### src/rtl/mux_scan_ctrl_pkg.sv
// Shared definitions for the mux scan sequencer: FSM state encodings,
// channel index constants and the channel count.
package mux_scan_ctrl_pkg;

  localparam int NUM_CH = 4;

  // Channel indices as driven onto {sa,sb}
  localparam logic [1:0] CH_A = 2'd0;
  localparam logic [1:0] CH_B = 2'd1;
  localparam logic [1:0] CH_C = 2'd2;
  localparam logic [1:0] CH_D = 2'd3;

  typedef enum logic [1:0] {
    IDLE   = 2'd0,
    SETTLE = 2'd1,
    SAMPLE = 2'd2,
    DONE   = 2'd3
  } scan_state_t;

endpackage

### src/rtl/mux_scan_next_idx.sv
// Combinational priority finder for the scan sequencer. With from_start set
// it returns the lowest set bit of en; otherwise the lowest set bit strictly
// above cur_idx. found is low when no qualifying bit exists.
module mux_scan_next_idx
  import mux_scan_ctrl_pkg::*;
(
  input  logic [NUM_CH-1:0] en,
  input  logic [1:0]        cur_idx,
  input  logic              from_start,
  output logic [1:0]        nxt_idx,
  output logic              found
);

  // Walk from the top down so the lowest qualifying bit is the last written
  always_comb begin
    nxt_idx = CH_A;
    found   = 1'b0;
    for (int i = NUM_CH - 1; i >= 0; i--) begin
      if (en[i] && (from_start || (i > int'(cur_idx)))) begin
        nxt_idx = 2'(i);
        found   = 1'b1;
      end
    end
  end

endmodule

### src/rtl/mux_scan_ctrl.sv
// Scan sequencer sitting in front of a 4:1 select mux. Steps {sa,sb} through
// the enabled channels, holds each select for DWELL cycles, then captures the
// fed-back mux output y_in into samples[idx]. Pulses done at the end of each
// scan and optionally rescans when continuous is high.
//
// Optional build macro MUX_SCAN_CHG_EN adds per-channel change flags (chg)
// and a change interrupt (chg_irq) that pulses together with done.
//
// DWELL must be in 1..15 and fit in CNT_W bits.
module mux_scan_ctrl
  import mux_scan_ctrl_pkg::*;
#(
  parameter int DWELL = 2,
  parameter int CNT_W = 4
) (
  input  logic              clk,
  input  logic              rst,
  input  logic              start,
  input  logic [NUM_CH-1:0] chan_en,
  input  logic              continuous,
  input  logic              y_in,
  output logic              sa,
  output logic              sb,
  output logic [NUM_CH-1:0] samples,
  output logic [NUM_CH-1:0] valid,
  output logic              busy,
`ifdef MUX_SCAN_CHG_EN
  output logic [NUM_CH-1:0] chg,
  output logic              chg_irq,
`endif
  output logic              done
);

  scan_state_t       state_q, state_d;
  logic [1:0]        idx_q, idx_d;
  logic [NUM_CH-1:0] en_q, en_d;
  logic [CNT_W-1:0]  cnt_q, cnt_d;
  logic [NUM_CH-1:0] samples_d;
  logic [NUM_CH-1:0] valid_d;
  logic              busy_d;
  logic              done_d;
`ifdef MUX_SCAN_CHG_EN
  logic [NUM_CH-1:0] chg_d;
  logic              chg_irq_d;
`endif

  // Finder inputs: during SAMPLE look above the current channel in the
  // latched mask; otherwise (scan start/restart) search the live mask.
  logic [NUM_CH-1:0] find_en;
  logic              find_from_start;
  logic [1:0]        find_idx;
  logic              find_found;

  assign find_en         = (state_q == SAMPLE) ? en_q : chan_en;
  assign find_from_start = (state_q != SAMPLE);

  mux_scan_next_idx u_next_idx (
    .en         (find_en),
    .cur_idx    (idx_q),
    .from_start (find_from_start),
    .nxt_idx    (find_idx),
    .found      (find_found)
  );

  // The select register doubles as the channel index
  assign sa = idx_q[1];
  assign sb = idx_q[0];

  // Next-state and next-output logic; every register output is decoded from
  // the next state so the ports stay registered.
  always_comb begin
    state_d   = state_q;
    idx_d     = idx_q;
    en_d      = en_q;
    cnt_d     = cnt_q;
    samples_d = samples;
    valid_d   = valid;
`ifdef MUX_SCAN_CHG_EN
    chg_d     = chg;
`endif
    unique case (state_q)
      IDLE: begin
        // A start with an empty mask is dropped silently
        if (start && (chan_en != '0)) begin
          en_d    = chan_en;
          valid_d = '0;
`ifdef MUX_SCAN_CHG_EN
          chg_d   = '0;
`endif
          idx_d   = find_idx;
          cnt_d   = '0;
          state_d = SETTLE;
        end
      end
      SETTLE: begin
        if (cnt_q == CNT_W'(DWELL - 1)) begin
          state_d = SAMPLE;
        end else begin
          cnt_d = cnt_q + CNT_W'(1);
        end
      end
      SAMPLE: begin
        samples_d[idx_q] = y_in;
        valid_d[idx_q]   = 1'b1;
`ifdef MUX_SCAN_CHG_EN
        chg_d[idx_q]     = (y_in != samples[idx_q]);
`endif
        if (find_found) begin
          idx_d   = find_idx;
          cnt_d   = '0;
          state_d = SETTLE;
        end else begin
          state_d = DONE;
        end
      end
      DONE: begin
        // Back-to-back rescan re-latches the live mask
        if (continuous && (chan_en != '0)) begin
          en_d    = chan_en;
          valid_d = '0;
`ifdef MUX_SCAN_CHG_EN
          chg_d   = '0;
`endif
          idx_d   = find_idx;
          cnt_d   = '0;
          state_d = SETTLE;
        end else begin
          state_d = IDLE;
        end
      end
      default: state_d = IDLE;
    endcase

    busy_d = (state_d == SETTLE) || (state_d == SAMPLE);
    done_d = (state_d == DONE);
`ifdef MUX_SCAN_CHG_EN
    // chg_d already includes the bit written by the final SAMPLE
    chg_irq_d = (state_d == DONE) && (chg_d != '0);
`endif
  end

  // State and output registers; reset aborts any scan without a done pulse
  always_ff @(posedge clk) begin
    if (rst) begin
      state_q <= IDLE;
      idx_q   <= CH_A;
      en_q    <= '0;
      cnt_q   <= '0;
      samples <= '0;
      valid   <= '0;
      busy    <= 1'b0;
      done    <= 1'b0;
`ifdef MUX_SCAN_CHG_EN
      chg     <= '0;
      chg_irq <= 1'b0;
`endif
    end else begin
      state_q <= state_d;
      idx_q   <= idx_d;
      en_q    <= en_d;
      cnt_q   <= cnt_d;
      samples <= samples_d;
      valid   <= valid_d;
      busy    <= busy_d;
      done    <= done_d;
`ifdef MUX_SCAN_CHG_EN
      chg     <= chg_d;
      chg_irq <= chg_irq_d;
`endif
    end
  end

endmodule

### config.mk
export PLATFORM = ihp-sg13g2
export DESIGN_NAME = mux_scan_ctrl
export DESIGN_NICKNAME = d
export VERILOG_FILES = /design/src/rtl/mux_scan_ctrl_pkg.sv /design/src/rtl/mux_scan_next_idx.sv /design/src/rtl/mux_scan_ctrl.sv
export SDC_FILE = /design/constraint.sdc
export NUM_CORES = 1
export LEC_CHECK = 0
export ABC_AREA = 0
export BUFFER_PORTS_ARGS = -buffer_cell sg13g2_buf_2
export CORE_MARGIN = 18
export CORE_UTILIZATION = 30
export CTS_BUF_LIST = sg13g2_buf_16
export CTS_CLUSTER_DIAMETER = 120
export DETAILED_ROUTE_END_ITERATION = 10
export MAX_ROUTING_LAYER = Metal4
export PLACE_DENSITY = 0.61
export SKIP_LAST_GASP = 1
export SLEW_MARGIN = 10
export SYNTH_ARGS = -nofsm -noshare
export SYNTH_HDL_FRONTEND = slang
export SYNTH_SLANG_ARGS = --single-unit
### constraint.sdc
create_clock -name clk -period 1.3 [get_ports clk]
set_input_delay 0.26 -clock clk [delete_from_list [all_inputs] [get_ports clk]]
set_output_delay 0.26 -clock clk [all_outputs]
set_load 0.05 [all_outputs]
==> results of run 1 <==
==> synth_stat cells (all sizes together), types with 3 or more instances <==
cell    instances  area (um^2)
dfrbpq         21         1029
nand2          15        112.5
a21oi          14        132.5
nand2b          9        92.53
nor2            9        65.32
nand3           5        45.36
nor2b           5        52.62
o21ai           5        45.36
or2             5        45.36
inv             4        21.77
a22oi           3        32.55
and2            3        27.22
mux2            3        54.43
nand4           3        32.66
==> worst paths after layout <==
path / end / slack, ns / start
setup / recovery: cnt_q[2] / 0.22 / idx_q[0]
setup reg to reg: cnt_q[2] / 0.22 / idx_q[0]
hold reg to reg: valid[1] / 0.30 / valid[1]
hold / removal: valid[1] / 0.30 / valid[1]
==> routing by layer <==
metal   global-route usage [%]  up-vias
Metal2                   11.29      405
Metal4                       0        0
Metal5                       -        -
Metal1                       -      503
Metal3                   4.845        8
==> power by group through the flow <==
stage	Sequential [mW]	Clock, mW	Combinational, mW
2_1_floorplan	0.945	0	0.0823
3_3_place_gp	0.934	0	0.132
3_5_place_dp	0.935	0	0.134
4_1_cts	0.929	0.788	0.135
5_1_grt	0.932	0.812	0.151
6_report	0.929	0.778	0.136
==> kinds of logic after synthesis <==
| family | after synthesis | share of synthesized area [%] |
|---|---|---|
| flip-flops | 21 | 52.75 |
| AND/OR/NAND/NOR | 61 | 28.84 |
| buffers and inverters | 6 | 2.326 |
| other | 1 | 0.3721 |
| AO/OA/AOI/OAI | 25 | 12.93 |
| multiplexers | 3 | 2.791 |
==> metrics by stage <==
stage	setup slack, ns	std cells	area [um^2]
after detailed placement	0.1529	157	2268
after CTS	0.2278	165	2511
after global routing	0.1335	165	2511
after global placement	0.2089	157	2268
after floorplan	0.2324	137	2096
final	0.2244	165	2511
==> tightest hold or removal path, cell delays in order (launching register included) <==
cell	delay, ns
sg13g2_dfrbpq_1	0.17
sg13g2_nand2_1	0.03
sg13g2_a21oi_1	0.06
==> layout by cell type, fill, tap and decap left out, drive strengths merged, types with 5 or more instances in the layout <==
cell	instances
nor2b	5
or2	5
a21oi	14
dfrbpq	21
inv	7
nand2	15
tiehi	21
o21ai	5
nand2b	9
nor2	9
nand3	5
buf	27
==> flip-flops by register name, summed over array words and instances, names as in the netlist <==
signal / cells
busy: 1
cnt_q: 4
done: 1
en_q: 3
idx_q: 2
samples: 4
state_q: 2
valid: 4
==> cell type report <==
cell class | instances | area, um^2
repair buffers | 22 | 196.0
clock buffers | 5 | 226.8
multi-input cells | 89 | 869.1
tie cells | 21 | 152.4
inverters | 4 | 21.77
flip-flops and latches | 21 | 1029
fillers | 413 | 3852
clock inverters | 3 | 16.33
==> reports/metrics.yaml, run 1 <==
cts_bufs_inserted: 5
worst_path_largest_cell_delay_ns: 0.24
num_tap_cells: 0
report.final.setup_viol: 0
worst-path-max-fanout: 7
wl_metal3_um: 1318
vias_per_cell: 5.552
initialDrtViolationCount: 43
ff2ff_path_depth: 5
num_vias: 916
power.static_leakage_nw: 251.3
post_synth_instance_area_um2: 1950
tritoncts_num_sinks: 21
place.gp.congestion: 0.5609
drive_above_1_share_pct: 19.39
grt_setup_unrepaired: "false"
chipHeight_um: 116.6
worst_ep_required_time_ns: 1.28
fin_worst_skew_ns: 0.0009213
postRouteWirelength_um: 3507
timing.fmax_ghz: 0.9297
comb_power_share_pct: 7.4
ys.warnings.count: 1
seq_power_share_pct: 50.4
postSynthCellCount: 117
post_cts_resize_count: 0
cts_htree_levels: 2
synth_sequential_area_ratio_pct: 52.75
relSlewSlack_pct: 91.10
groute.usage.overall_pct: 5.321
postCtsSetupRepairBufs: 0
dp.final_hpwl_um: 2834
ys_ff_latch: 21
areaGrowthSynthToFinish_pct: 28.74
utilization_pct: 39.46
worst-path-stages: 5
final.min_clock_period_ns: 1.076
dr_wl_metal4_um: 51
clockRootBuffer: "sg13g2_buf_16"
globalRoute.totalOverflow: 0
post-layout-total-power_mw: 1.843
fin_worst_hold_slack_ns: 0.2966
max_capacitance_violation_total: 0
worst_setup_path_start_kind: "flip-flop"
n_antenna_cell: 0
die-area_um2: 13600
pwr-share-clk_pct: 42.2
worst_slew_pin_slew_ns: 0.2231
grt_pass1_vias: 952
synth.avg_cell_area_um2: 16.67
initial_utilization_pct: 30.65
design.final.nets: 173
worst_voltage_drop_across_the_vdd_grid_uv: 2238
yosys_most_used_dff: "sg13g2_dfrbpq_1"
grt_antenna_before_repair: 0
worst_hold_path.num_cells: 2
cts_tree: "built"
drc: 0
netSwitchingPower_mw: 0.3152
worst-endpoint-arrival_ns: 1.06
final_min_period_over_clock_period_pct: 82.74
power.share.switching_pct: 17.11
synth_cell_type_count: 29
timing_hold_violations_final: 0
min-delay-path-class: "flip-flop to flip-flop"
critical_path.endpoint_type: "flip-flop"
die_x_um: 116.6
clk-insertion-delay-late_ns: 0.13
clock_tree.buffer_depth: 2
timing.critical_path.slowest_stage_cell: "sg13g2_dfrbpq_1"
num_io_pins: 21
path_buf_inv: 0
clkTransAtPathRegs_ns: 0.02
internal_power_mw: 1.527
power_per_cell_area_nw_per_um2: 733.7
path_class: "flip-flop to flip-flop"
drt_first_pass_iters: 4
result_of_the_run: "finished clean"
timing_max_transition_violations_final: 0
io_buffers: 20
setup_total_negative_slack_ns: 0
cp_top_family: "simple AND/OR/NAND/NOR gates"
antenna_violating_nets_post_route: 0
rows: 21
highest-signal-layer: "Metal4"
detail_route.wl_per_cell_um: 21.25
grt_max_degree: 8
fanout_violations: 0
worstPathCellList: "nand2_1 -> a22oi_1 -> nand2_2 -> nor2b_2 -> a221oi_1"
cts_hold_repair.buffers: 0
metal2_length_um: 2137
area_inside_the_core_boundary_um2: 6363
wire_length_of_the_first_global_routing_pass_um: 5796
(Power assumes the default switching activity.)
==> run 2, diff against run 1 <==
Clock period 1.3 ns to 1.1 ns, I/O delays scaled along.
==> run 2 against run 1 <==
  * Worst hold slack got worse by 0.021 ns
  * Critical endpoint is now cnt_q[3]
  * First-iteration DRC count increased by 37%
  * Clock skew about the same
  * Critical path type unchanged
  * Sequential share of layout area decreased by 0.64 points
  * Register-to-register slack got worse by 0.14 ns
  * Highest routed layer unchanged
  * Via count decreased by 0.66%
  * Utilization increased by 0.77 points
  * Flip-flop and latch count unchanged
  * Count of clock-buffer cells in the layout unchanged
  * Fmax increased by 5.5%
==> reports/metrics.yaml, run 2 (synthesized netlist as in run 1, its figures left out) <==
result_of_the_run: "finished clean"
place.gp.congestion: 0.5615  # +0.11%
netSwitchingPower_mw: 0.3810  # +21%
power.share.switching_pct: 17.38  # +0.28 points
fin_worst_skew_ns: 0.0006105  # -0.0003109 ns
final.min_clock_period_ns: 1.019  # -0.05642 ns
comb_power_share_pct: 7.8  # +0.4 points
ff2ff_path_depth: 5  # unchanged
worst_ep_required_time_ns: 1.08  # -0.20 ns
post-place-ws_ns: -0.003237  # -0.1561 ns
clk-insertion-delay-late_ns: 0.13  # about the same
dr_wl_metal4_um: 27  # -47%
relSlewSlack_pct: 92.72  # +1.6 points
num_io_pins: 21  # unchanged
postRouteWirelength_um: 3609  # +2.9%
antenna_violating_nets_post_route: 0  # unchanged
metal2_length_um: 2218  # +3.8%
seq_power_share_pct: 49.9  # -0.5 points
clkTransAtPathRegs_ns: 0.02  # about the same
top_regs: "cnt_q: 4 flops, samples: 4 flops, valid: 4 flops"
groute.usage.overall_pct: 5.499  # +0.18 points
die_x_um: 116.6  # unchanged
worst_hold_path.num_cells: 2  # unchanged
grt_pass1_vias: 986  # +3.6%
path_class: "flip-flop to flip-flop"
design.final.nets: 179  # +3.5%
routing_usage_on_metal4_pct: 0  # unchanged
drc: 0  # unchanged
cts_htree_levels: 2  # unchanged
globalRoute.totalOverflow: 0  # unchanged
timing_hold_violations_final: 0  # unchanged
final_critical_path_setup_slack_ns: 0.08080  # -0.1436 ns
clock_tree.buffer_depth: 2  # unchanged
cts_tree: "built"
place_area_um2: 2297  # +1.3%
timing.fmax_ghz: 0.9812  # +5.5%
metal3_grt_util_pct: 5.207  # +0.36 points
worst-path-max-fanout: 6  # -1
rows: 21  # unchanged
num_vias: 910  # -0.66%
final_min_period_over_clock_period_pct: 92.65  # +9.9 points
cts_bufs_inserted: 5  # unchanged
chipHeight_um: 116.6  # unchanged
num_tap_cells: 0  # unchanged
layout_commonest_cell: "sg13g2_tiehi"
min_from: "rst"
die-area_um2: 13600  # unchanged
wire_length_of_the_first_global_routing_pass_um: 5997  # +3.5%
gr-max-usage-layer: "Metal2"
worstHoldEndpoint: "valid[2]"
max_capacitance_violation_total: 0  # unchanged
clockRootBuffer: "sg13g2_buf_16"
drive_above_1_share_pct: 20.47  # +1.1 points
cts_hold_repair.buffers: 0  # unchanged
setup_total_negative_slack_ns: 0  # unchanged
groute.layer.metal2.usage_pct: 11.39  # +0.10 points
grt_max_degree: 9  # +1
fanout_violations: 0  # unchanged
regToRegSetupSlack_ns: 0.08  # -0.14 ns
power_per_cell_area_nw_per_um2: 856.3  # +17%
worst_setup_path_start_kind: "flip-flop"
worst_voltage_drop_across_the_vdd_grid_uv: 7813  # +250%
layout.filler_cells: 416  # +0.73%
grt_antenna_before_repair: 0  # unchanged
r2r-start: "state_q[0]"
report.final.setup_viol: 0  # unchanged
vias_per_cell: 5.322  # -4.1%
min-delay-path-class: "input pin to flip-flop"
internal_power_mw: 1.811  # +19%
timing.rr.end: "cnt_q[3]"
detail_route.wl_per_cell_um: 21.11  # -0.70%
n_antenna_cell: 0  # unchanged
initialDrtViolationCount: 59  # +37%
timing_max_transition_violations_final: 0  # unchanged
areaGrowthSynthToFinish_pct: 31.26
initial_utilization_pct: 30.65  # unchanged
drt_first_pass_iters: 4  # unchanged
dp.final_hpwl_um: 2831  # -0.10%
io_buffers: 20  # unchanged
pwr-share-clk_pct: 42.2  # about the same
area_inside_the_core_boundary_um2: 6363  # unchanged
worst_slew_pin_slew_ns: 0.1826  # -0.04044 ns
power.static_leakage_nw: 247.8  # -1.4%
highest_count_cells_in_the_layout_ignoring_fill_and_taps: "sg13g2_tiehi (21), sg13g2_buf_2 (20), sg13g2_dfrbpq_1 (19)"
worst-endpoint-arrival_ns: 1.00  # -0.06 ns
design_area_um2: 2560  # +2.0%
tritoncts_num_sinks: 21  # unchanged
critical_path.endpoint_type: "flip-flop"
wl_metal3_um: 1363  # +3.4%
## run 2: changes by cell type in the layout (fill, tap and decap cells not counted)
| cell | change |
|---|---|
| sg13g2_dfrbpq_2 | +2 |
| sg13g2_inv_1 | -1 |
| sg13g2_inv_2 | +1 |
| sg13g2_buf_1 | +6 |
| sg13g2_dfrbpq_1 | -2 |
## run 2: power groups by stage
stage	Sequential (mW)	Clock [mW]	Combinational (mW)
after floorplan	1.12	0	0.0973
after global placement	1.10	0	0.165
after detailed placement	1.10	0	0.169
after CTS	1.09	0.938	0.170
after global routing	1.10	0.967	0.192
final	1.09	0.926	0.172
## run 2: worst max-delay path, stage by stage, from the launching register on
cell and delay (ns):
sg13g2_dfrbpq_1 0.21, sg13g2_nand2b_2 0.15, sg13g2_a21oi_2 0.12, sg13g2_nand2_2 0.09
sg13g2_nor2b_2 0.12, sg13g2_a221oi_1 0.16
## run 2: per-layer routing
metal	up-vias	part of all wire, %
Metal5	-	0
Metal4	0	0.75
Metal3	4	38
Metal2	396	61
Metal1	510	-
## run 2: what timing repair did
| item | in CTS | in global routing |
|---|---|---|
| endpoints found under the setup margin | 0 | 5 |
| resized for setup | 0 | 3 |
| setup buffers | 0 | 2 |
## run 2: how the worst max path moves through the flow
stage,startpoint,end,depth (start not counted)
floorplan,idx_q[0],cnt_q[3],5
global placement,chan_en[3],cnt_q[2],6
detailed placement,chan_en[3],cnt_q[3],6
CTS,idx_q[0],cnt_q[3],5
global route,state_q[1],idx_q[0],5
finish,state_q[0],cnt_q[3],5
## run 2: layout make-up
cell class / count / area (um^2) / share of cell area, %
Inverter: 4 / 23.59 / 0.9213
Multi-Input combinational cell: 89 / 869.1 / 33.95
Clock inverter: 3 / 16.33 / 0.6378
Sequential cell: 21 / 1032 / 40.33
Timing Repair Buffer: 28 / 239.5 / 9.355
Clock buffer: 5 / 226.8 / 8.859
Tie cell: 21 / 152.4 / 5.953
## run 2: through the flow
step                util [%]  std cells  power [mW]  hold WS (ns)
finish                 40.23        171       2.192        0.2758
global route           40.23        171       2.257        0.2798
CTS                    39.92        169       2.202        0.2717
detailed placement     36.10        161       1.270        0.2921
global placement       36.10        161       1.265        0.2882
floorplan                  -        137       1.214        0.2792
